`src/rtl/gpio_input_filter.sv`:
```
// Per-pin GPIO input conditioning: pad synchroniser, shared sample prescaler and
// optional debounce that flips io_out only after flen consecutive stable ticks.
module gpio_input_filter #(
  parameter int unsigned PINS        = 32,
  parameter int unsigned SYNC_STAGES = 2,
  parameter int unsigned CNT_WIDTH   = 8,
  parameter int unsigned PRESC_WIDTH = 16
) (
  input  logic                   clk,
  input  logic                   rst_n,
  input  logic [PINS-1:0]        pad_in,
  input  logic [PINS-1:0]        fen,
  input  logic [CNT_WIDTH-1:0]   flen,
  input  logic [PRESC_WIDTH-1:0] presc,
  output logic [PINS-1:0]        io_sync,
  output logic [PINS-1:0]        io_out,
  output logic                   tick
);

  localparam int unsigned CNT_EXT_W = CNT_WIDTH + 1;

  logic [PINS-1:0]        sync_q [SYNC_STAGES];
  logic [PRESC_WIDTH-1:0] pcnt;
  logic                   flen_zero;

  assign flen_zero = (flen == '0);

  // Synchroniser chain; the last stage is the registered io_sync
  always_ff @(posedge clk or negedge rst_n) begin
    if (!rst_n) begin
      for (int s = 0; s < int'(SYNC_STAGES); s++) sync_q[s] <= '0;
    end else begin
      sync_q[0] <= pad_in;
      for (int s = 1; s < int'(SYNC_STAGES); s++) sync_q[s] <= sync_q[s-1];
    end
  end

  assign io_sync = sync_q[SYNC_STAGES-1];

  // Shared prescaler; a lowered presc below pcnt wraps on the next edge
  always_ff @(posedge clk or negedge rst_n) begin
    if (!rst_n) begin
      pcnt <= '0;
      tick <= 1'b0;
    end else if (pcnt >= presc) begin
      pcnt <= '0;
      tick <= 1'b1;
    end else begin
      pcnt <= pcnt + PRESC_WIDTH'(1);
      tick <= 1'b0;
    end
  end

  for (genvar i = 0; i < int'(PINS); i++) begin : g_pin
    logic [CNT_WIDTH-1:0] cnt;
    logic [CNT_EXT_W-1:0] cnt_inc;
    logic                 out_q;
    logic                 mismatch;
    logic                 bypass;

    assign cnt_inc  = {1'b0, cnt} + CNT_EXT_W'(1);
    assign mismatch = io_sync[i] ^ out_q;
    assign bypass   = !fen[i] || flen_zero;
    assign io_out[i] = out_q;

    // Stability counter: any reversion clears progress, flip once flen ticks seen
    always_ff @(posedge clk or negedge rst_n) begin
      if (!rst_n) begin
        cnt   <= '0;
        out_q <= 1'b0;
      end else if (bypass) begin
        cnt   <= '0;
        out_q <= io_sync[i];
      end else if (!mismatch) begin
        cnt <= '0;
      end else if (tick) begin
        if (cnt_inc >= {1'b0, flen}) begin
          cnt   <= '0;
          out_q <= ~out_q;
        end else if (cnt != '1) begin
          cnt <= cnt_inc[CNT_WIDTH-1:0];
        end
      end
    end
  end

endmodule

```
`config.mk`:
```
export PLATFORM = asap7
export DESIGN_NAME = gpio_input_filter
export DESIGN_NICKNAME = d
export VERILOG_FILES = /design/src/rtl/gpio_input_filter.sv
export SDC_FILE = /design/constraint.sdc
export NUM_CORES = 1
export LEC_CHECK = 0
export BUFFER_PORTS_ARGS = -buffer_cell BUFx4_ASAP7_75t_R
export CORE_UTILIZATION = 45
export CORNER = BC
export DETAILED_ROUTE_END_ITERATION = 8
export PLACE_DENSITY = 0.65
export SETUP_SLACK_MARGIN = 30.0
export SLEW_MARGIN = 20
export SYNTH_ARGS = -nofsm -noshare
export SYNTH_HDL_FRONTEND = slang
export SYNTH_SLANG_ARGS = --single-unit
```
`constraint.sdc`:
```
# times in ps, capacitances in fF
create_clock -name clk -period 900 [get_ports clk]
set_clock_uncertainty 5 [all_clocks]
set_input_delay 45 -clock clk [delete_from_list [all_inputs] [get_ports clk]]
set_output_delay 45 -clock clk [all_outputs]
set_load 0.5 [all_outputs]
```
==> results.sh, run 1 <==
export IMPL_synth_comb_area_leader="compound AO/OA/AOI/OAI gates"
export IMPL_clock_tree_buf_depth=3
export IMPL_post_synth_xor_area_fraction_pct=5.674
export IMPL_post_synth_main_area_contributors="DFFASRHQNx1_ASAP7_75t_R 33%, OA21x2_ASAP7_75t_R 7.1%, AND2x2_ASAP7_75t_R 4.8%, BUFx2_ASAP7_75t_R 4.7%, AND3x1_ASAP7_75t_R 4.1%"
export IMPL_gp_congestion=0.5569
export IMPL_grt_ovfl_total=0
export IMPL_number_of_flip_flops_and_latches_in_the_synthesized_netlist=369
export IMPL_holdBufCountCts=151
export IMPL_crit_fanout=110
export IMPL_pwr_density_cell_mw_per_mm2=2454
export IMPL_worst_endpoint_arrival_ps=462
export IMPL_grt_pass1_wl_um=14150
export IMPL_fp_dieW_um=32.93
export IMPL_buffers_plus_inverters_on_the_worst_setup_path=3
export IMPL_detailed_route_via_count=32120
export IMPL_critical_path_cell_count=3
export IMPL_postSynth_topFlopCell="DFFASRHQNx1_ASAP7_75t_R"
export IMPL_wl_per_cell_um=2.197
export IMPL_crit_required_ps=850
export IMPL_portBuffers=154
export IMPL_core_sq_um=950.7
export IMPL_synth_lib_cells_used_distinct=47
export IMPL_critPathLaunchType="flop"
export IMPL_post_dp_hpwl_um=5455
export IMPL_leakage_nw=256.0
export IMPL_area_delta_synth_final_pct=8.578
export IMPL_largest_net_degree_at_the_start_of_global_routing=134
export IMPL_critPathSlowestCell="DFFASRHQNx1_ASAP7_75t_R"
export IMPL_cts_tree="built"
export IMPL_failed_checks="slew limit"
export IMPL_crit_reg2reg_capture="g_pin[28].cnt[6]"
export IMPL_finalCritPeriodShare_pct=56.90
export IMPL_cp_top_family="buffers and inverters"
export IMPL_gr_usage_all_layers_pct=9.613
export IMPL_finalWorstSetupSlack_ps=387.9
export IMPL_worstSetupEndpoint="tick"
export IMPL_timing_critical_path_cells="INVx3, BUFx6f, BUFx4"
export IMPL_synth_simple_gate_area_share_pct=24.65
export IMPL_synth_compound_gate_area_share_pct=25.75
export IMPL_hold_ws_ps=4.898
export IMPL_clockRootBuffer="BUFx8_ASAP7_75t_R"
export IMPL_setup_tns_ps=0
export IMPL_num_nets_final=3859
export IMPL_drt_iter0_markers=949
export IMPL_r2r_cells=6
export IMPL_ctsHtreeMaxLevel=1
export IMPL_cts_setup_buffers=0
export IMPL_fmaxAchievable_ghz=1.953
export IMPL_cap_viol_max_count=0
export IMPL_async_reset_ff_share_pct=100.0
export IMPL_grt_setup_unrepaired="no"
export IMPL_route_detailed_drc=0
export IMPL_ant_nets=0
export IMPL_ys_warnings_count=1
export IMPL_cts_resized=0
export IMPL_pin_slew_with_the_least_headroom_to_its_limit_ps=350.8
export IMPL_routed_wirelength_um=8922
export IMPL_grt_pass1_vias=28250
export IMPL_slew_viol_final=76
export IMPL_yosys_area_top_type_share_pct=32.50
export IMPL_synth_cells=3377
export IMPL_setup_worst_path_end_class="output pin"
export IMPL_area_leader_netlist="DFFASRHQNx1_ASAP7_75t_R"
export IMPL_cts_sink_count=369
export IMPL_regToRegStartpoint="tick"
export IMPL_initial_core_utilization_pct=45.27
export IMPL_outcome="finished, violations left"
export IMPL_synthesis_area_per_instance_sq_um=0.1274
export IMPL_diodes=0
export IMPL_layout_common_cells="369 x DFFASRHQNx1_ASAP7_75t_R, 369 x TIEHIx1_ASAP7_75t_R, 367 x INVx1_ASAP7_75t_R"
export IMPL_num_fill_cells=5104
export IMPL_vdd_ir_drop_max_v=0.001629
export IMPL_detailedPlace_worstSlack_ps=433.8
export IMPL_synth_fa_ha_area_share_pct=1.785
export IMPL_die_height_um=32.93
export IMPL_placementRows=114
export IMPL_timing_reg2reg_setup_slack_ps=443
export IMPL_clock_latency_ps=75
export IMPL_ys_seq_area_share_pct=32.50
export IMPL_setup_viol=0
export IMPL_worst_setup_hold_path_clk_slew_ps=16
export IMPL_relSlewSlack_pct=-9.615
export IMPL_timing_setup_critical_path_class="flop to output pin"
export IMPL_worst_hold_path_type="input port to flop"
export IMPL_die_area_sq_mm=0.001084
export IMPL_critical_path_max_stage_delay_ps=122
export IMPL_via_density_per_instance=7.909
export IMPL_first_pass_iteration_count_of_the_detailed_router=4
export IMPL_worstSetupStartpoint="tick"
export IMPL_finalWorstPathRequiredPeriod_ps=512.1
export IMPL_cts_made_buffers=23
export IMPL_ios=155
export IMPL_post_synth_instance_area_sq_um=430.4
export IMPL_final_hold_viol_count=0
export IMPL_drive_gt1_share_pct=34.97
[final cells by class]
type | count | area [sq um] | area share, %
inverter | 372 | 16.36 | 3.501
sequential | 369 | 139.9 | 29.93
multi-input combinational | 2306 | 249.0 | 53.29
clock buffer | 28 | 7.932 | 1.697
tie | 369 | 16.14 | 3.454
timing repair buffer | 318 | 28.45 | 6.087
tap | 286 | 8.340 | 1.785
clock inverter | 13 | 1.196 | 0.2558
[state kept, by name (all words and copies together) (netlist names)]
register,count
io_sync,32
g_pin.out_q,32
pcnt,16
g_pin.cnt,256
tick,1
sync_q,32
[cells by family after synthesis]
| logic type | after synthesis |
|---|---|
| simple gates | 1152 |
| other cells | 1 |
| fa+ha+maj | 53 |
| compound gates | 949 |
| flops | 369 |
| xor+xnor | 152 |
| buf+inv | 701 |
[stage by stage]
step	util [%]	power (mW)	std cells	instance area [sq um]
6_report	49.15	1.147	4061	467.3
4_1_cts	49.11	1.154	4059	466.9
3_3_place_gp	46.99	0.6378	3867	446.8
2_1_floorplan	-	0.5904	3745	446.5
3_5_place_dp	46.99	0.6384	3867	446.8
5_1_grt	49.15	1.185	4061	467.3
[power breakdown]
part / internal [mW] / switching [mW]
combinational: 0.112 / 0.115
clock: 0.258 / 0.245
sequential: 0.399 / 0.0175
[worst register-to-register path, delay by kind of cell (launching register included)]
kind,cells,stage delay (ps)
AO/OA/AOI/OAI,2,47
buffers and inverters,2,153
flip-flops,1,116
AND/OR/NAND/NOR,2,120
[synth_stat cells (59+ instances only)]
library cell and instances:
AND2x2_ASAP7_75t_R 237, AND3x1_ASAP7_75t_R 204, AO21x1_ASAP7_75t_R 166, AO221x1_ASAP7_75t_R 59, AO22x1_ASAP7_75t_R 59, AO32x1_ASAP7_75t_R 74, AOI21x1_ASAP7_75t_R 60, BUFx2_ASAP7_75t_R 276
DFFASRHQNx1_ASAP7_75t_R 369, INVx1_ASAP7_75t_R 368, NAND2x1_ASAP7_75t_R 82, NOR2x1_ASAP7_75t_R 156, OA211x2_ASAP7_75t_R 84, OA21x2_ASAP7_75t_R 298, OR2x2_ASAP7_75t_R 70, OR3x1_ASAP7_75t_R 194
XNOR2x2_ASAP7_75t_R 102
[worst min-delay path by stage]
stage / start / end / slack, ps / cells past startpoint
6_report: fen[22] / g_pin[22].out_q / 5 / 4
3_5_place_dp: sync_q[43] / io_sync[11] / 26 / 1
4_1_cts: fen[22] / g_pin[22].out_q / 0.02 / 4
3_3_place_gp: sync_q[34] / io_sync[2] / 26 / 1
5_1_grt: fen[22] / g_pin[22].out_q / 1 / 4
2_1_floorplan: rst_n / g_pin[0].cnt[0] / 23 / 0
[metal layers]
metal	GRT usage, %	wire length, um	vias to the layer above
M6	0	0	0
M5	1.229	160	0
M2	24.16	3635	18180
M7	0	0	-
M3	19.83	4392	1569
M1	-	-	12210
M4	1.505	733	160
(Power assumes the default switching activity.)
==> run 2: changes to the inputs <==
Settings changed: PLACE_DENSITY 0.65 to 0.67.
Clock period 900 ps to 450 ps, I/O delays scaled along.
==> run 2 against run 1 <==
Compared with the run above: the run ends with hold timing unresolved; power increased by 110%; sequential power increased by 100%; via count increased by 3.5%; die area unchanged; core utilization increased by 1.6 points.
==> results.sh, run 2 (same netlist as run 1, synthesis figures left out) <==
export IMPL_routedLengthm2_um=3605
export IMPL_area_delta_synth_final_pct=12.01
export IMPL_diodes=0
export IMPL_grt_setup_unrepaired="no"
export IMPL_ant_nets=0
export IMPL_crit_fanout=12
export IMPL_drive_gt1_share_pct=37.93
export IMPL_crit_required_ps=515
export IMPL_worst_setup_hold_path_clk_slew_ps=14
export IMPL_cap_viol_max_count=0
export IMPL_clock_tree_buf_depth=3
export IMPL_fp_dieW_um=32.93
export IMPL_regMostFlops="g_pin.cnt"
export IMPL_m3_length_um=4688
export IMPL_routed_wirelength_um=9237
export IMPL_cts_resized=0
export IMPL_grt_pass1_vias=29620
export IMPL_drt_iter0_markers=976
export IMPL_gp_congestion=0.5546
export IMPL_post_layout_cell_count=4241
export IMPL_finalCritPeriodShare_pct=83.14
export IMPL_die_height_um=32.93
export IMPL_gr_usage_all_layers_pct=9.967
export IMPL_largest_net_degree_at_the_start_of_global_routing=97
export IMPL_initial_core_utilization_pct=45.27
export IMPL_critPathSlowestCell="DFFASRHQNx1_ASAP7_75t_R"
export IMPL_pin_slew_with_the_least_headroom_to_its_limit_ps=226.2
export IMPL_pwr_density_cell_mw_per_mm2=4988
export IMPL_outcome="finished, violations left"
export IMPL_worst_hold_path_type="input port to async pin"
export IMPL_ctsHtreeMaxLevel=1
export IMPL_post_route_cell_area_sq_um=482.1
export IMPL_vdd_ir_drop_max_v=0.003348
export IMPL_setup_worst_path_end_class="flop"
export IMPL_setup_tns_ps=0
export IMPL_critPathLaunchType="flop"
export IMPL_clock_latency_ps=76
export IMPL_grt_ovfl_total=0
export IMPL_finalWorstPathRequiredPeriod_ps=374.1
export IMPL_detailed_route_via_count=33230
export IMPL_route_detailed_drc=0
export IMPL_portBuffers=154
export IMPL_placementRows=114
export IMPL_slew_viol_final=0
export IMPL_clockRootBuffer="BUFx8_ASAP7_75t_R"
export IMPL_ios=155
export IMPL_final_hold_viol_count=1
export IMPL_buffers_plus_inverters_on_the_worst_setup_path=1
export IMPL_max_ffs_per_register=256
export IMPL_grt_pass1_wl_um=14650
export IMPL_cts_made_buffers=24
export IMPL_timing_setup_critical_path_class="flop to flop"
export IMPL_top_signal_layer_used="M5"
export IMPL_critical_path_max_stage_delay_ps=62
export IMPL_wl_per_cell_um=2.178
export IMPL_placement_cell_area_sq_um=448.7
export IMPL_via_density_per_instance=7.836
export IMPL_die_area_sq_mm=0.001084
export IMPL_worst_endpoint_arrival_ps=439
export IMPL_dp_cells=3886
export IMPL_post_dp_hpwl_um=5800
export IMPL_relSlewSlack_pct=29.31
export IMPL_cts_sink_count=369
export IMPL_core_occupancy_in_the_finished_layout_pct=50.70
export IMPL_timing_critical_path_cells="OR5x1, INVx1, AND3x1, FAx1, AOI221x1, AND4x1, AOI211x1, OA211x2, OR2x2"
export IMPL_hold_ws_ps=-1.523
export IMPL_post_route_total_power_mw=2.404
export IMPL_core_sq_um=950.7
export IMPL_num_nets_final=4038
export IMPL_failed_checks="hold timing"
export IMPL_layout_common_cells="369 x DFFASRHQNx1_ASAP7_75t_R, 369 x TIEHIx1_ASAP7_75t_R, 367 x INVx1_ASAP7_75t_R"
export IMPL_first_pass_iteration_count_of_the_detailed_router=4
export IMPL_fmaxAchievable_ghz=2.673
export IMPL_num_fill_cells=4989
export IMPL_m4_wirelength_um=771
export IMPL_setup_viol=0
export IMPL_cp_top_family="simple AND/OR/NAND/NOR gates"
export IMPL_leakage_nw=266.0
export IMPL_cts_tree="built"
-- run 2: cell types whose count changed in the layout (fill, tap and decap cells not counted), moves of 3 or more --
cell                previous run  this run
BUFx6f_ASAP7_75t_R             5         9
INVx3_ASAP7_75t_R              3         6
BUFx3_ASAP7_75t_R              6        21
BUFx2_ASAP7_75t_R            152       312
INVx5_ASAP7_75t_R              6         1
BUFx8_ASAP7_75t_R              7        10
INVx4_ASAP7_75t_R              5         1
-- run 2: report_power, final --
| group | internal, mW | total, mW | switching [mW] |
|---|---|---|---|
| clock network | 0.583 | 1.08 | 0.498 |
| registers | 0.798 | 0.834 | 0.0359 |
| logic | 0.248 | 0.489 | 0.241 |
-- run 2: area by class of cell --
cell class                 count  area [sq um]  area share, %
sequential                   369         139.9          29.02
timing repair buffer         496         41.68          8.647
multi-input combinational   2306         249.0          51.66
clock buffer                  33         9.010          1.869
tie                          369         16.14          3.348
tap                          286         8.340          1.730
clock inverter                10         1.633         0.3387
inverter                     372         16.36          3.394
-- run 2: metrics by stage --
stage,setup slack (ps),hold WS [ps]
after floorplan,117.5,0.5965
after global placement,87.97,21.34
after detailed placement,83.71,20.66
after CTS,79.24,0.1720
after global routing,65.03,0.3062
final,75.85,-1.523
-- run 2: final timing paths --
kind                       cells past startpoint             start          endpoint  slack (ps)
max                                            9  g_pin[12].cnt[2]  g_pin[12].cnt[7]          76
min                                            5             rst_n  g_pin[12].cnt[6]          -2
max reg2reg                                    9  g_pin[12].cnt[2]  g_pin[12].cnt[7]          76
min reg2reg                                    1        sync_q[34]        io_sync[2]          20
max in group asynchronous                      6             rst_n  g_pin[29].cnt[3]         282
min in group clk                               6            fen[1]    g_pin[1].out_q           6
-- run 2: worst reg2reg max path, stage by stage (launching register included) --
cell and delay (ps):
DFFASRHQNx1_ASAP7_75t_R 62, OR5x1_ASAP7_75t_R 62, INVx1_ASAP7_75t_R 18, AND3x1_ASAP7_75t_R 36, FAx1_ASAP7_75t_R 42, AOI221x1_ASAP7_75t_R 16
AND4x1_ASAP7_75t_R 26, AOI211x1_ASAP7_75t_R 30, OA211x2_ASAP7_75t_R 55, OR2x2_ASAP7_75t_R 17
-- run 2: timing repair --
action	4_1_cts	5_1_grt
setup buffers	0	0
endpoints found under the hold margin	422	3
hold buffers	309	3
endpoints found under the setup margin	0	0
-- run 2: metal layers --
layer  up-vias  track usage [%]
M4         173            1.466
M7           -                0
M6           0                0
M2       18810            24.42
M3        1675            21.12
M5           0            1.318
M1       12570                -
==> run 3: changes to the inputs <==
Clock period 450 ps to 317 ps, I/O delays scaled along.
==> run 3 against run 2 <==
Compared with the run above: the flow finishes with violations (setup timing); clock power grew 28%; worst hold slack gained 6.3 ps; sequential cell count is the same; count of clock-buffer cells in the layout grew 1; via count grew 4.3%; power grew 37%; first-iteration DRC count shrank 1.5%; sequential power grew 41%; largest cell class unchanged; highest routed layer is now M7.
==> results.sh, run 3 (same netlist as run 1, synthesis figures left out) <==
export IMPL_initial_core_utilization_pct=45.27
export IMPL_crit_fanout=148
export IMPL_setup_tns_ps=-8.373
export IMPL_core_sq_um=950.7
export IMPL_seq_power_share_pct=35.8
export IMPL_relSlewSlack_pct=18.28
export IMPL_post_route_total_power_mw=3.296
export IMPL_diodes=0
export IMPL_worst_endpoint_arrival_ps=376
export IMPL_finalWorstPathRequiredPeriod_ps=321.5
export IMPL_cts_sink_count=369
export IMPL_route_detailed_drc=0
export IMPL_clockRootBuffer="BUFx8_ASAP7_75t_R"
export IMPL_switching_fraction_pct=31.96
export IMPL_whs_path_depth=6
export IMPL_post_route_cell_area_sq_um=508.2
export IMPL_critPathSlowestCell="BUFx6f_ASAP7_75t_R"
export IMPL_grt_setup_unrepaired="yes"
export IMPL_crit_reg2reg_capture="g_pin[30].cnt[2]"
export IMPL_num_nets_final=4317
export IMPL_via_density_per_instance=7.673
export IMPL_routed_wirelength_um=9650
export IMPL_pwr_density_cell_mw_per_mm2=6485
export IMPL_slew_viol_final=0
export IMPL_timing_reg2reg_setup_slack_ps=-5
export IMPL_grt_pass1_vias=30560
export IMPL_gp_congestion=0.5700
export IMPL_power_net_switching_mw=1.053
export IMPL_cts_made_buffers=22
export IMPL_detailedPlace_worstSlack_ps=13.80
export IMPL_failed_checks="setup timing"
export IMPL_cts_tree="built"
export IMPL_placement_cell_area_sq_um=463.6
export IMPL_m3_length_um=4820
export IMPL_setup_viol=2
export IMPL_drt_iter0_markers=961
export IMPL_fmaxAchievable_ghz=3.110
export IMPL_layout_common_cells="369 x DFFASRHQNx1_ASAP7_75t_R, 369 x TIEHIx1_ASAP7_75t_R, 366 x INVx1_ASAP7_75t_R"
export IMPL_regMostFlops="g_pin.cnt"
export IMPL_m4_wirelength_um=963
export IMPL_timing_setup_critical_path_class="flop to flop"
export IMPL_placementRows=114
export IMPL_critical_path_max_stage_delay_ps=52
export IMPL_die_height_um=32.93
export IMPL_power_frac_comb_pct=22.2
export IMPL_regToRegStartpoint="tick"
export IMPL_r2r_cells=6
export IMPL_fp_dieW_um=32.93
export IMPL_ctsHtreeMaxLevel=1
export IMPL_first_pass_iteration_count_of_the_detailed_router=5
export IMPL_hold_ws_ps=4.801
export IMPL_finalCritPeriodShare_pct=101.4
export IMPL_post_dp_hpwl_um=6270
export IMPL_worst_setup_hold_path_clk_slew_ps=13
export IMPL_ios=155
export IMPL_largest_net_degree_at_the_start_of_global_routing=149
export IMPL_clock_tree_buf_depth=3
export IMPL_power_share_clock_pct=42.0
export IMPL_outcome="finished, violations left"
export IMPL_ant_nets=0
export IMPL_drive_gt1_share_pct=42.66
export IMPL_worstHoldStart="fen[10]"
export IMPL_final_hold_viol_count=0
export IMPL_vdd_ir_drop_max_v=0.004499
export IMPL_worst_hold_path_type="input port to flop"
export IMPL_min_to="g_pin[10].out_q"
export IMPL_die_area_sq_mm=0.001084
export IMPL_max_ffs_per_register=256
export IMPL_grt_pass1_wl_um=15050
export IMPL_wl_per_cell_um=2.136
export IMPL_pin_slew_with_the_least_headroom_to_its_limit_ps=261.5
export IMPL_area_delta_synth_final_pct=18.09
export IMPL_internal_power_mw=2.242
export IMPL_finalWorstSetupSlack_ps=-4.513
export IMPL_clock_latency_ps=74
export IMPL_routedLengthm2_um=3679
export IMPL_setup_worst_path_end_class="flop"
export IMPL_timing_critical_path_cells="BUFx24, BUFx6f, OR4x1, OAI21x1, AO32x1, AND2x2"
export IMPL_cap_viol_max_count=0
export IMPL_detailed_route_via_count=34660
export IMPL_leakage_nw=306.8
export IMPL_critPathLaunchType="flop"
export IMPL_grt_ovfl_total=0
export IMPL_crit_required_ps=372
export IMPL_portBuffers=154
export IMPL_gr_usage_all_layers_pct=10.28
-- run 3: cell types whose count changed in the layout (fill, tap and decap cells not counted), moves of 4 or more --
cell                before  now
BUFx2_ASAP7_75t_R      312  332
BUFx3_ASAP7_75t_R       21  264
BUFx6f_ASAP7_75t_R       9   23
BUFx8_ASAP7_75t_R       10    5
NOR2x1_ASAP7_75t_R     156  152
NOR2x2_ASAP7_75t_R       0    4
OR5x1_ASAP7_75t_R       36   25
OR5x2_ASAP7_75t_R        0   13
-- run 3: worst max-delay path: cells and delay by family (launching register included) --
kind                   cells  cell delay (ps)
AND/OR/NAND/NOR            2               49
AO/OA/AOI/OAI              2               24
buffers and inverters      2               83
flip-flops                 1               50
-- run 3: worst max path at each step --
stage                           startpoint          endpoint  slack (ps)  depth (start not counted)
after floorplan           g_pin[31].cnt[0]   g_pin[31].out_q          -5                         12
after global placement    g_pin[22].cnt[3]  g_pin[22].cnt[2]          18                         10
after detailed placement  g_pin[22].cnt[3]  g_pin[22].cnt[2]          14                         10
after CTS                 g_pin[31].cnt[0]   g_pin[31].out_q          22                         11
after global routing      g_pin[31].cnt[0]   g_pin[31].out_q          12                         11
final                                 tick  g_pin[30].cnt[2]          -5                          6
-- run 3: per-stage QoR --
| step | utilization (%) | instances |
|---|---|---|
| after floorplan | - | 3745 |
| after global placement | 48.76 | 4038 |
| after detailed placement | 48.76 | 4038 |
| after CTS | 52.57 | 4439 |
| after global routing | 53.46 | 4517 |
| final | 53.46 | 4517 |
-- run 3: cell type report --
class	count	area, sq um
clock inverters	4	0.3353
clock buffers	34	8.325
inverters	372	16.37
flip-flops and latches	369	139.9
well taps	286	8.340
tie cells	369	16.14
repair buffers	767	66.37
multi-input cells	2316	252.5
fillers	5087	442.5
-- run 3: what timing repair did --
item                                    CTS  global route
gates resized for setup                  13            17
pin swaps                                30            54
setup buffers                            32            73
hold buffers                            325             0
hold endpoints to repair                506             0
cloned                                    6             5
endpoints found under the setup margin   75           112
-- run 3: per-layer routing --
layer	up-vias	GRT usage [%]	share of wire [%]
M7	-	0	0.041
M6	2	0	0.010
M5	4	1.436	1.9
M4	153	1.697	10
M3	1895	21.53	50
M2	19460	25.27	38
M1	13150	-	-
-- run 3: power groups by stage --
stage	clock network (mW)	logic, mW	registers, mW
after floorplan	0	0.473	1.20
after global placement	0	0.624	1.21
after detailed placement	0	0.627	1.21
after CTS	1.40	0.718	1.18
after global routing	1.46	0.767	1.18
final	1.38	0.732	1.18
